[config.mk]
export PLATFORM = asap7
export DESIGN_NAME = config_bitstream_loader
export DESIGN_NICKNAME = d
export VERILOG_FILES = /design/src/rtl/config_bitstream_loader.sv
export SDC_FILE = /design/constraint.sdc
export NUM_CORES = 1
export LEC_CHECK = 0
export ABC_AREA = 1
export BUFFER_PORTS_ARGS = -buffer_cell BUFx3_ASAP7_75t_R
export CAP_MARGIN = 20
export CORE_MARGIN = 0.5
export CORE_UTILIZATION = 45
export CORNER = TC
export CTS_BUF_LIST = BUFx4_ASAP7_75t_R BUFx8_ASAP7_75t_R
export CTS_CLUSTER_SIZE = 10
export DETAILED_ROUTE_END_ITERATION = 10
export PLACE_DENSITY_LB_ADDON = 0.2
export SKIP_CTS_REPAIR_TIMING = 1
export SLEW_MARGIN = 40
export SYNTH_ARGS = -nofsm -noshare
export SYNTH_HDL_FRONTEND = slang
export SYNTH_SLANG_ARGS = --single-unit
[constraint.sdc]
# times in ps, capacitances in fF
create_clock -name clk -period 400 [get_ports clk]
set_input_delay 80 -clock clk [delete_from_list [all_inputs] [get_ports clk]]
set_output_delay 80 -clock clk [all_outputs]
set_load 5 [all_outputs]
[src/rtl/config_bitstream_loader.sv]
// Configuration bitstream loader: serialises TOTAL_BITS of byte-wide configuration
// data MSB first into a connection-box shift chain and supervises chain completion.
module config_bitstream_loader #(
  parameter int TOTAL_BITS   = 96,
  parameter int DONE_TIMEOUT = 16
) (
  input  logic       clk,
  input  logic       reset,
  input  logic       start,
  input  logic [7:0] byte_in,
  input  logic       byte_valid,
  output logic       byte_ready,
  output logic       bit_out,
  output logic       prgm_b,
  output logic       cb_prgm_b,
  output logic       cb_prgm_b_in,
  input  logic       chain_done,
  output logic       busy,
  output logic       done,
  output logic       error
);

  typedef enum logic [2:0] {
    ST_IDLE  = 3'd0,
    ST_LOAD  = 3'd1,
    ST_WAIT  = 3'd2,
    ST_DONE  = 3'd3,
    ST_ERROR = 3'd4
  } state_t;

  localparam logic [15:0] NUM_BYTES    = 16'(TOTAL_BITS / 8);
  localparam logic [15:0] LAST_BIT     = 16'(TOTAL_BITS - 1);
  localparam logic [15:0] TIMEOUT_LAST = 16'(DONE_TIMEOUT - 1);

  state_t      state_r, state_next_s;
  logic [7:0]  sh_r, sh_next_s;
  logic [3:0]  occ_r, occ_next_s;
  logic [15:0] bit_cnt_r, bit_cnt_next_s;
  logic [15:0] byte_cnt_r, byte_cnt_next_s;
  logic [15:0] to_cnt_r, to_cnt_next_s;

  logic byte_ready_r, cb_prgm_b_r, prgm_b_r, cb_prgm_b_in_r, busy_r, done_r, error_r;
  logic byte_ready_s, cb_prgm_b_s, prgm_b_s, cb_prgm_b_in_s, busy_s, done_s, error_s;

  logic shift_s, accept_s, restart_s;

  // A valid bit is on bit_out whenever the shift register holds any bits
  assign shift_s   = (state_r == ST_LOAD) && (occ_r != 4'd0);
  assign accept_s  = byte_valid && byte_ready_r;
  assign restart_s = start && ((state_r == ST_IDLE) || (state_r == ST_DONE) || (state_r == ST_ERROR));

  // State register
  always_ff @(posedge clk or posedge reset) begin
    if (reset) begin
      state_r <= ST_IDLE;
    end else begin
      state_r <= state_next_s;
    end
  end

  // Next-state logic; chain_done wins over the timeout in WAIT
  always_comb begin
    state_next_s = state_r;
    case (state_r)
      ST_IDLE, ST_DONE, ST_ERROR: begin
        if (start) state_next_s = ST_LOAD;
        else       state_next_s = state_r;
      end
      ST_LOAD: begin
        if (chain_done)                           state_next_s = ST_ERROR;
        else if (shift_s && bit_cnt_r == LAST_BIT) state_next_s = ST_WAIT;
        else                                       state_next_s = ST_LOAD;
      end
      ST_WAIT: begin
        if (chain_done)                   state_next_s = ST_DONE;
        else if (to_cnt_r == TIMEOUT_LAST) state_next_s = ST_ERROR;
        else                               state_next_s = ST_WAIT;
      end
      default: state_next_s = ST_IDLE;
    endcase
  end

  // Datapath next values: byte load, shift, stall-hold and counters
  always_comb begin
    sh_next_s       = sh_r;
    occ_next_s      = occ_r;
    bit_cnt_next_s  = bit_cnt_r;
    byte_cnt_next_s = byte_cnt_r;
    to_cnt_next_s   = to_cnt_r;
    if (restart_s) begin
      sh_next_s       = 8'h00;
      occ_next_s      = 4'd0;
      bit_cnt_next_s  = 16'd0;
      byte_cnt_next_s = 16'd0;
      to_cnt_next_s   = 16'd0;
    end else if (state_r == ST_LOAD) begin
      if (state_next_s != ST_LOAD) begin
        sh_next_s  = 8'h00;
        occ_next_s = 4'd0;
      end else if (accept_s) begin
        sh_next_s  = byte_in;
        occ_next_s = 4'd8;
      end else if (shift_s) begin
        // the final bit of a byte stays on bit_out through any stall
        sh_next_s  = (occ_r == 4'd1) ? sh_r : {sh_r[6:0], 1'b0};
        occ_next_s = occ_r - 4'd1;
      end else begin
        sh_next_s  = sh_r;
        occ_next_s = occ_r;
      end
      if (shift_s) bit_cnt_next_s = bit_cnt_r + 16'd1;
      else         bit_cnt_next_s = bit_cnt_r;
      if (accept_s) byte_cnt_next_s = byte_cnt_r + 16'd1;
      else          byte_cnt_next_s = byte_cnt_r;
    end else if (state_r == ST_WAIT) begin
      if (chain_done) to_cnt_next_s = to_cnt_r;
      else            to_cnt_next_s = to_cnt_r + 16'd1;
    end else begin
      to_cnt_next_s = to_cnt_r;
    end
  end

  // Datapath registers
  always_ff @(posedge clk or posedge reset) begin
    if (reset) begin
      sh_r       <= 8'h00;
      occ_r      <= 4'd0;
      bit_cnt_r  <= 16'd0;
      byte_cnt_r <= 16'd0;
      to_cnt_r   <= 16'd0;
    end else begin
      sh_r       <= sh_next_s;
      occ_r      <= occ_next_s;
      bit_cnt_r  <= bit_cnt_next_s;
      byte_cnt_r <= byte_cnt_next_s;
      to_cnt_r   <= to_cnt_next_s;
    end
  end

  // Output decode from the upcoming state so the outputs can be registered
  always_comb begin
    byte_ready_s   = 1'b0;
    cb_prgm_b_s    = 1'b0;
    prgm_b_s       = 1'b1;
    cb_prgm_b_in_s = 1'b0;
    busy_s         = 1'b0;
    done_s         = 1'b0;
    error_s        = 1'b0;
    case (state_next_s)
      ST_LOAD: begin
        prgm_b_s       = 1'b0;
        cb_prgm_b_in_s = 1'b1;
        busy_s         = 1'b1;
        cb_prgm_b_s    = (occ_next_s != 4'd0);
        byte_ready_s   = (occ_next_s <= 4'd1) && (byte_cnt_next_s < NUM_BYTES);
      end
      ST_WAIT: begin
        prgm_b_s       = 1'b0;
        cb_prgm_b_in_s = 1'b1;
        busy_s         = 1'b1;
      end
      ST_DONE:  done_s  = 1'b1;
      ST_ERROR: error_s = 1'b1;
      default:  prgm_b_s = 1'b1;
    endcase
  end

  // Output registers
  always_ff @(posedge clk or posedge reset) begin
    if (reset) begin
      byte_ready_r   <= 1'b0;
      cb_prgm_b_r    <= 1'b0;
      prgm_b_r       <= 1'b1;
      cb_prgm_b_in_r <= 1'b0;
      busy_r         <= 1'b0;
      done_r         <= 1'b0;
      error_r        <= 1'b0;
    end else begin
      byte_ready_r   <= byte_ready_s;
      cb_prgm_b_r    <= cb_prgm_b_s;
      prgm_b_r       <= prgm_b_s;
      cb_prgm_b_in_r <= cb_prgm_b_in_s;
      busy_r         <= busy_s;
      done_r         <= done_s;
      error_r        <= error_s;
    end
  end

  assign byte_ready   = byte_ready_r;
  assign bit_out      = sh_r[7];
  assign cb_prgm_b    = cb_prgm_b_r;
  assign prgm_b       = prgm_b_r;
  assign cb_prgm_b_in = cb_prgm_b_in_r;
  assign busy         = busy_r;
  assign done         = done_r;
  assign error        = error_r;

endmodule

Yosys cells after proc, flatten, opt, wreduce, memory -nomap -nowiden
Cells that the tools add are included.
{ "op_classes": {"n_eq_ne": 15, "n_reduce_logical": 19, "addsub": 4, "mux": 33, "order_cmp": 2} }
{ "op_table": {"columns": ["operator", "n"], "rows": [
  ["$mux W16", 10],
  ["$add A16 B1 Y16 const B", 3],
  ["$mux W8", 6],
  ["$mux W4", 5],
  ["$eq A16 B4 Y1 const B", 1],
  ["$eq A16 B7 Y1 const B", 1],
  ["$lt A16 B4 Y1 const B", 1],
  ["$eq A3 B2 Y1 const B", 4],
  ["$mux W3", 4],
  ["$reduce_bool A4 Y1", 3],
  ["$pmux W3 S3", 1],
  ["$eq A3 B1 Y1 const B", 2],
  ["$eq A3 B3 Y1 const B", 2],
  ["$mux W1", 6],
  ["$reduce_and A3 Y1", 2],
  ["$reduce_bool A2 Y1", 3],
  ["$logic_and A1 B1 Y1", 5],
  ["$eq A4 B1 Y1 const B", 1],
  ["$le A4 B1 Y1 const B", 1],
  ["$ne A4 B4 Y1 const B", 1],
  ["$sub A4 B1 Y4 const B", 1],
  ["$logic_not A3 Y1", 1],
  ["$ne A3 B1 Y1 const B", 1],
  ["$reduce_or A3 Y1", 1],
  ["6 further kinds", 7]
]} }
{ "word_totals": {"out_inout_bits": 8, "input_bits": 13, "word_cells": 85, "reg_bits": 69} }

Longest topological paths before layout
Gate-level depths: netlist of the first run.
{ "logic_depth": {"word_depth": 13, "ltp_mapped": 11} }

Worst setup path before layout of the first run
Ideal clock, no wire load.
{ "synth_timing": {"path_kind": "reg-to-reg", "from": "reg error (netlist name)", "to": "reg sh_r[7]", "path_stages_with_launch": 10, "slack_ps": 60.7, "arrival_ps": 312.4, "period_less_slack_ps": 339.3, "setup_ps": 26.9, "n_path_buf": 1, "path_cell_list": "DFFASRHQNx1 > INVx3 > NOR3x1 > NAND2x2 > NOR3x2 > NOR2x2 > AO21x1 > BUFx2 > INVx2 > OAI21x1"} }
{ "synth_rtl": {"columns": ["item", "line", "source"], "rows": [
  ["end signal, assigned", "132", "sh_r <= sh_next_s;"],
  ["end, declared", "36", "logic [7:0] sh_r, sh_next_s;"]
]} }

Worst setup path in the final report of the first run
{ "layout_timing": {"from": "reg state_r[1]", "to": "reg sh_r[5]"} }
{ "layout_via": {"elab_chain_len": 10, "elab_cells_between_ends": 23} }
{ "layout_rtl": {"columns": ["item", "line", "source"], "rows": [
  ["start, declared", "35", "state_t state_r, state_next_s;"],
  ["start signal, assigned", "57", "state_r <= state_next_s;"],
  ["$eq A3 B1 Y1", "48, 64, 96", null],
  ["$logic_and A1 B1 Y1", "48", "assign shift_s = (state_r == ST_LOAD) && (occ_r != 4'd0);"],
  ["$logic_and A1 B1 Y1", "71", "else if (shift_s && bit_cnt_r == LAST_BIT) state_next_s = ST_WAIT;"],
  ["$mux W2", "71", null],
  ["$mux W3", "70", "if (chain_done) state_next_s = ST_ERROR;"],
  ["$pmux W3 S3", "64", "case (state_r)"],
  ["$ne A3 B1 Y1", "97", "if (state_next_s != ST_LOAD) begin"],
  ["$mux W8", "97", null],
  ["$mux W8", "96", "end else if (state_r == ST_LOAD) begin"],
  ["$mux W8", "90", "if (restart_s) begin"]
]} }
Parallel ways exist; a longest one is shown, timed or not. The select of a mux whose other input is x is not followed.
A chain may end at the register's enable or synchronous reset.

==> results.cfg, run 1 <==
[sta]
setup_viol = 0
finalCritPeriodShare_pct = 88.7
final.setup.tns_ps = 0
rsz0062_at_grt = false
slew_headroom_pct = 46.0
fmax_ghz = 2.82
drv_slew = 0
skew_ps = 3.82
setup_slack_ps = 45.3
finalHoldViolations = 0
fin_crit_ps = 355
tightest_slew_ps = 173

[clock_tree]
clk_pin_slew_ps = 21
clock_sinks = 68
cts_made_buffers = 9
htree_levels = 3
tritoncts = built
cts.path.max_buffers = 2
clockRootBuffer = BUFx4
insertion_delay_ps = 62

[floorplan]
initial_core_util_pct = 46.3
chipWidth_microns = 12.9
ioPinCount = 21
core_area_sq_um = 137
die-area_sq_um = 166
rows = 43
die_h_microns = 12.9

[worst_setup_path]
critical_path.max_stage_delay_ps = 89
critical_path.startpoint_type = flop
reg2reg_depth = 8
crit_start = state_r[1]
cp_cell_sequence = INVx3 > NOR3x1 > NAND2x2 > NOR3x2 > NOR2x2 > AO21x1 > INVx2 > OAI21x1
cp.required_ps = 444
slowest_stage = DFFASRHQNx1
crit_arrival_ps = 398
r2r-end = sh_r[5]
reg2reg_from = state_r[1]
path_class = flop to flop
crit_fanout = 9
endpoint_kind = flop
ff2ff_setup_slack_ps = 45

[cells_and_area]
nFillCells = 749
layout-drive-gt1-share_pct = 19.3
final_util_pct = 52.6
fin_nets = 584
layout.cells.non_filler = 661
final_area_sq_um = 72.2
area_growth_pct = 13.6
antenna_cells = 0

[place]
dp_cells = 646
port-buffer-count = 20
dpl-instance-area_sq_um = 70.6
dp_hpwl_microns = 807
place_congestion = 0.524
post-place-ws_ps = 38.9

[power_and_ir_drop]
p_per_area_nw_per_um2 = 5450
seqPwrFrac_pct = 36.8
irDropWorstVdd_mv = 2.17
p_int_mw = 0.238
switching_share_pct = 39.5
switching_power_mw = 0.156
p_clk_share_pct = 33.9
power_leakage_nw = 50.4
comb_power_share_pct = 29.2

[synth]
postSynthAreaPerCell_sq_um = 0.133
synthTopCellsByArea = DFFASRHQNx1, NOR2x1, NAND2x1
synthFlopType = DFFASRHQNx1
netlist.area_leader.share_pct = 40.5
ys.warnings.count = 1
ys_seq_area_share_pct = 40.5
synth_seq_cells = 68
yosysTopAreaCell = DFFASRHQNx1
synth.most_common_cell = INVx1
netlist_instances = 477
syn_area_sq_um = 63.6
synthArstFlopShare_pct = 100
synth_cell_types = 33
synth_common_cells = INVx1, DFFASRHQNx1, NOR2x1

[status]
outcome = finished, final reports clean

[route]
drtIter0Drc = 44
wl_per_cell_microns = 1.58
vias = 4151
antenna_left = 0
drc = 0
vias_per_cell = 6.28
drt_wl_total_mm = 1.04
drtPass1Iterations = 4

[grt]
grt_pass1_vias = 3880
grt-ovfl-total = 0
track_usage_pct = 8.42
grt_pass1_wl_mm = 1.77
grt_max_degree = 38

[worst_hold_path]
holdPathEnd = sh_r[0]
hold_path.class = primary input to flop
worstHoldStart = byte_in[0]
worstHoldPathCells = 2

[flow_run]
maxCapViolCount = 0
layout make-up:
class / instances / area, sq um / share of cell area, %
Timing Repair Buffer: 26 / 2.33 / 3.23
Clock buffer: 13 / 1.47 / 2.04
Tie cell: 68 / 2.97 / 4.12
Tap cell: 86 / 2.51 / 3.47
Multi-Input combinational cell: 315 / 33.2 / 46.0
Inverter: 83 / 3.85 / 5.33
Clock inverter: 2 / 0.117 / 0.161
Sequential cell: 68 / 25.8 / 35.7
worst max-delay path by stage:
stage | endpoint | slack [ps] | depth (start not counted)
3_5_place_dp | sh_r[5] | 39 | 8
6_report | sh_r[5] | 45 | 8
2_1_floorplan | prgm_b | 60 | 1
5_1_grt | sh_r[1] | 28 | 8
3_3_place_gp | sh_r[3] | 46 | 8
4_1_cts | sh_r[1] | 43 | 8
worst max-delay path, delay by kind of cell (launching register included):
family                 cells  cell delay [ps]
and+or+nand+nor            4              125
AOI/OAI and AO/OA          2               63
buffers and inverters      2               56
DFF                        1               89
layout by cell type, fill, tap and decap left out, types with 4 or more instances in the layout:
cell and n:
INVx1 74, DFFASRHQNx1 68, TIEHIx1 68, NOR2x1 62
NAND2x1 53, AOI21x1 27, OAI21x1 26, AND2x2 25
BUFx3 25, AO21x1 21, AND3x1 15, NAND3x1 14
OA21x2 13, OR3x1 11, BUFx4 11, NOR3x1 10
INVx2 7, OA211x2 7, NOR2x2 4, AO32x1 4
OR4x1 4
sequential cells by signal (all words and copies together), names as in the netlist:
signal      cells
prgm_b          1
bit_cnt_r      16
byte_ready      1
error           1
byte_cnt_r     16
state_r         2
cb_prgm_b       1
occ_r           4
busy            1
to_cnt_r       16
done            1
sh_r            8
routing by layer:
| layer | up-vias | track usage (%) | wire length (microns) | share of wire (%) |
|---|---|---|---|---|
| M2 | 2317 | 20.5 | 431 | 41 |
| M3 | 160 | 16.3 | 516 | 49 |
| M4 | 25 | 1.70 | 69 | 6.6 |
| M1 | 1649 | - | - | - |
| M6 | 0 | 0 | 0 | 0 |
| M5 | 0 | 2.91 | 26 | 2.5 |
| M7 | - | 0 | 0 | 0 |
power by group through the flow:
| stage | clock network, mW | registers (mW) | logic, mW |
|---|---|---|---|
| finish | 0.134 | 0.145 | 0.115 |
| global route | 0.144 | 0.146 | 0.121 |
| CTS | 0.137 | 0.145 | 0.116 |
| detailed placement | 0 | 0.149 | 0.116 |
| global placement | 0 | 0.149 | 0.115 |
| floorplan | 0 | 0.147 | 0.0967 |
kinds of logic (layout without fill, tap and decap cells):
logic type	after synthesis	in the layout	share of synthesized area (%)
xor+xnor	2	2	0.504
buf+inv	93	124	7.20
compound gates	103	103	17.9
other cells	1	68	0.0688
simple gates	210	210	33.8
flops	68	68	40.5
per-stage QoR:
step           hold slack (ps)  total power [mW]
2_1_floorplan             54.7             0.244
3_3_place_gp              56.4             0.263
3_5_place_dp              57.0             0.264
4_1_cts                   36.0             0.398
5_1_grt                   33.1             0.411
6_report                  38.2             0.394
Power figures use the tool's default switching activity.
==> run 2: changes to the inputs <==
RECOVER_POWER = 25   (was not set)
==> run 2 against run 1 <==
  * Utilization barely moved
  * Count of clock-buffer cells in the layout unchanged
  * Total power hardly changed
  * Combinational power hardly changed
  * Largest power group unchanged
  * Via count did not move
  * Sequential share of layout area about the same
  * Flip-flop and latch count unchanged
  * The flow now finishes with violations (max-slew violations)
==> results.cfg, run 2 (synthesis gave the netlist of run 1 again) <==
[status]
outcome = finished, violations left
violations = max-slew violations

[sta]
finalHoldViolations = 0
finalCritPeriodShare_pct = 88.7
skew_ps = 3.82
final.setup.tns_ps = 0
fin_crit_ps = 355
hold_slack_ps = 38.2
tightest_slew_ps = 328
rsz0062_at_grt = false
slew_headroom_pct = -2.64
fmax_ghz = 2.82
drv_slew = 38
setup_viol = 0

[grt]
use_m2_pct = 20.5
grt_max_degree = 38
use_m3_pct = 16.3
track_usage_pct = 8.42
grt_pass1_vias = 3880
top_usage_layer = M2
grt-ovfl-total = 0
grt_pass1_wl_mm = 1.77
grt.m4_usage_pct = 1.70

[route]
drtIter0Drc = 44
wl_m2_microns = 431
vias = 4151
vias_per_cell = 6.28
m4_length_microns = 69
routed-wl-m3_microns = 516
drt_wl_total_mm = 1.04
drtPass1Iterations = 4
wl_per_cell_microns = 1.58
antenna_left = 0
drc = 0

[floorplan]
die_h_microns = 12.9
rows = 43
initial_core_util_pct = 46.3
core_area_sq_um = 137
die-area_sq_um = 166
ioPinCount = 21
chipWidth_microns = 12.9

[power_and_ir_drop]
p_per_area_nw_per_um2 = 5460
p_total_mw = 0.394
irDropWorstVdd_mv = 2.17
power_leakage_nw = 50.3

[worst_hold_path]
hold_path.class = primary input to flop

[place]
dp_cells = 646
place_congestion = 0.524
dp_hpwl_microns = 807
port-buffer-count = 20

[flow_run]
maxCapViolCount = 0

[worst_setup_path]
critical_path.startpoint_type = flop
path_class = flop to flop
crit_arrival_ps = 398
cp_cell_sequence = INVx3 > NOR3x1 > NAND2x2 > NOR3x2 > NOR2x2 > AO21x1 > INVx2 > OAI21x1
crit_fanout = 9
slowest_stage = DFFASRHQNx1
ff2ff_setup_slack_ps = 45
crit_buf_inv = 2
endpoint_kind = flop
cp.required_ps = 444
critical_path.max_stage_delay_ps = 89
cp_top_family = simple AND/OR/NAND/NOR gates

[cells_and_area]
final_util_pct = 52.6
antenna_cells = 0
nFillCells = 749
top_regs = bit_cnt_r x16, byte_cnt_r x16, to_cnt_r x16
fin_nets = 584
area_growth_pct = 13.5
layout-drive-gt1-share_pct = 19.1
layout.cells.non_filler = 661
most-common-layout-cells = INVx1, DFFASRHQNx1, TIEHIx1, NOR2x1, NAND2x1
layout_commonest_cell = INVx1

[clock_tree]
clockRootBuffer = BUFx4
clk_pin_slew_ps = 21
insertion_delay_ps = 62
clock_sinks = 68
cts.path.max_buffers = 2
tritoncts = built
htree_levels = 3
cts_made_buffers = 9
-- run 2: final timing paths --
check	start	end	cells past startpoint
max in group asynchronous	reset	byte_cnt_r[6]	3
hold reg to reg	sh_r[7]	sh_r[7]	1
min in group asynchronous	reset	to_cnt_r[12]	2
setup reg to reg	state_r[1]	sh_r[5]	8
setup / recovery	state_r[1]	sh_r[5]	8
hold / removal	byte_in[0]	sh_r[0]	2
-- run 2: power by group --
part	switching [mW]	total, mW	internal (mW)	leakage [nW]
clock	0.0668	0.134	0.0669	1.89
sequential	0.0120	0.145	0.133	9.76
combinational	0.0770	0.115	0.0380	38.7
-- run 2: final cells by class --
class                           instances  area [sq um]  share of cell area, %
Multi-Input combinational cell        315          33.2                   46.0
Inverter                               83          3.83                   5.31
Timing Repair Buffer                   26          2.32                   3.21
Tap cell                               86          2.51                   3.47
Clock buffer                           13          1.47                   2.04
Sequential cell                        68          25.8                   35.7
Tie cell                               68          2.97                   4.12
Clock inverter                          2         0.117                  0.162
-- run 2: layer usage --
layer,share of wire (%),vias up
M7,0,-
M6,0,0
M5,2.5,0
M4,6.6,25
M3,49,160
M2,41,2317
M1,-,1649
-- run 2: stage by stage --
step                      instance area, sq um  setup slack (ps)
after floorplan                           66.5              59.7
after global placement                    70.6              46.3
after detailed placement                  70.6              38.9
after CTS                                 72.2              43.0
after global routing                      72.2              28.2
final                                     72.2              45.3
-- run 2: worst register-to-register path, stage by stage, from the launching register on --
cell and delay, ps:
DFFASRHQNx1 89, INVx3 24, NOR3x1 31, NAND2x2 42, NOR3x2 34, NOR2x2 21
AO21x1 44, INVx2 33, OAI21x1 19
==> run 3: changes to the inputs <==
clock period = 390 ps   (was 400 ps; I/O delays follow)
==> run 3 against run 2 <==
  * The run now ends clean
  * Flip-flop and latch count is the same
  * Clock skew grew 0.40 ps
  * Hold slack got worse by 3.7 ps
  * Fmax fell by 1.6%
  * Non-clock buffer count fell by 1
  * Routed wire length grew 2.5%
  * Clock power about the same
==> results.cfg, run 3 (synthesis gave the netlist of run 1 again) <==
[route]
drtIter0Drc = 92
vias_per_cell = 6.34
antenna_left = 0
drt_wl_total_mm = 1.07
drtPass1Iterations = 3
drc = 0
wl_per_cell_microns = 1.62
vias = 4189

[cells_and_area]
final_util_pct = 52.5
most-common-layout-cells = INVx1, DFFASRHQNx1, TIEHIx1, NOR2x1, NAND2x1
fin_nets = 583
antenna_cells = 0
top_regs = bit_cnt_r x16, byte_cnt_r x16, to_cnt_r x16
area_growth_pct = 13.3
regArea_sq_um = 25.8
layout-drive-gt1-share_pct = 19.1
nFillCells = 764
layout_commonest_cell = INVx1
multi_input_area_sq_um = 33.2
layout.cells.non_filler = 661
final_area_sq_um = 72.1

[worst_setup_path]
critical_path.max_stage_delay_ps = 90
cp.depth = 8
cpMostUsedCell = AOI21x1
cp_cell_sequence = NAND3x2 > NOR2x1 > NAND3x1 > AOI21x1 > NOR3x1 > AOI21x1 > NAND2x1 > OA21x2
cp.required_ps = 437
slowest_stage = DFFASRHQNx1
reg2reg_depth = 8
cp_top_family = simple AND/OR/NAND/NOR gates
crit_fanout = 8
path_class = flop to flop
critical_path.startpoint_type = flop
crit_buf_inv = 0
crit_arrival_ps = 407
endpoint_kind = flop

[floorplan]
core_area_sq_um = 137
initial_core_util_pct = 46.3
rows = 43
die-area_sq_um = 166
die_h_microns = 12.9
chipWidth_microns = 12.9
ioPinCount = 21

[place]
post-place-ws_ps = 32.0
dp_cells = 645
dp_hpwl_microns = 799
place_congestion = 0.513
port-buffer-count = 20
dpl-instance-area_sq_um = 70.7

[power_and_ir_drop]
p_per_area_nw_per_um2 = 5560
power_leakage_nw = 50.2
irDropWorstVdd_mv = 2.02
p_total_mw = 0.401

[clock_tree]
clk_pin_slew_ps = 24
clockRootBuffer = BUFx4
cts.path.max_buffers = 2
clock_sinks = 68
cts_made_buffers = 9
insertion_delay_ps = 64
tritoncts = built
htree_levels = 3

[grt]
grt_max_degree = 36
grt_pass1_vias = 3911
grt_pass1_wl_mm = 1.79
grt-ovfl-total = 0
track_usage_pct = 8.56

[sta]
finalCritPeriodShare_pct = 92.4
fin_crit_ps = 360
slew_headroom_pct = 5.90
drv_slew = 0
rsz0062_at_grt = false
setup_viol = 0
finalHoldViolations = 0
hold_slack_ps = 34.5
tightest_slew_ps = 301
skew_ps = 4.22
final.setup.tns_ps = 0
fmax_ghz = 2.78
setup_slack_ps = 29.7

[worst_hold_path]
worstHoldPathCells = 2
hold_path.class = primary input to flop

[status]
outcome = finished, final reports clean

[flow_run]
maxCapViolCount = 0
[run 3: cell count changes in the layout (fill, tap and decap cells not counted), sizes merged]
cell | previous run | this run
INV | 85 | 88
BUF | 39 | 36
[run 3: routing by layer]
layer  wire, microns  track usage, %  vias up
M5                25            2.96        0
M4                74            1.62       23
M1                 -               -     1648
M3               541            17.2      159
M6                 0               0        0
M7                 0               0        -
M2               428            20.2     2359
[run 3: power breakdown]
group	total [mW]	internal, mW	switching [mW]
sequential	0.148	0.136	0.0120
combinational	0.118	0.0391	0.0787
clock	0.134	0.0584	0.0760
[run 3: worst register-to-register path, stage delays in order (launching register included)]
cell and delay, ps:
DFFASRHQNx1 90, NAND3x2 58, NOR2x1 46, NAND3x1 42
AOI21x1 21, NOR3x1 21, AOI21x1 17, NAND2x1 21
OA21x2 27
[run 3: worst paths after layout]
kind                            startpoint  slack (ps)       endpoint
worst min register to register     sh_r[7]          56        sh_r[7]
worst max-delay path                 error          30      cb_prgm_b
worst max register to register       error          30      cb_prgm_b
worst min-delay path            byte_in[0]          34        sh_r[0]
min in group asynchronous            reset          84   to_cnt_r[15]
max in group asynchronous            reset         134  byte_cnt_r[8]
[run 3: final cells by class]
| type | count | area share (%) |
|---|---|---|
| tap | 86 | 3.48 |
| sequential | 68 | 35.8 |
| clock inverter | 5 | 0.445 |
| inverter | 83 | 5.32 |
| clock buffer | 11 | 1.66 |
| timing repair buffer | 25 | 3.16 |
| multi-input combinational | 315 | 46.1 |
| tie | 68 | 4.13 |
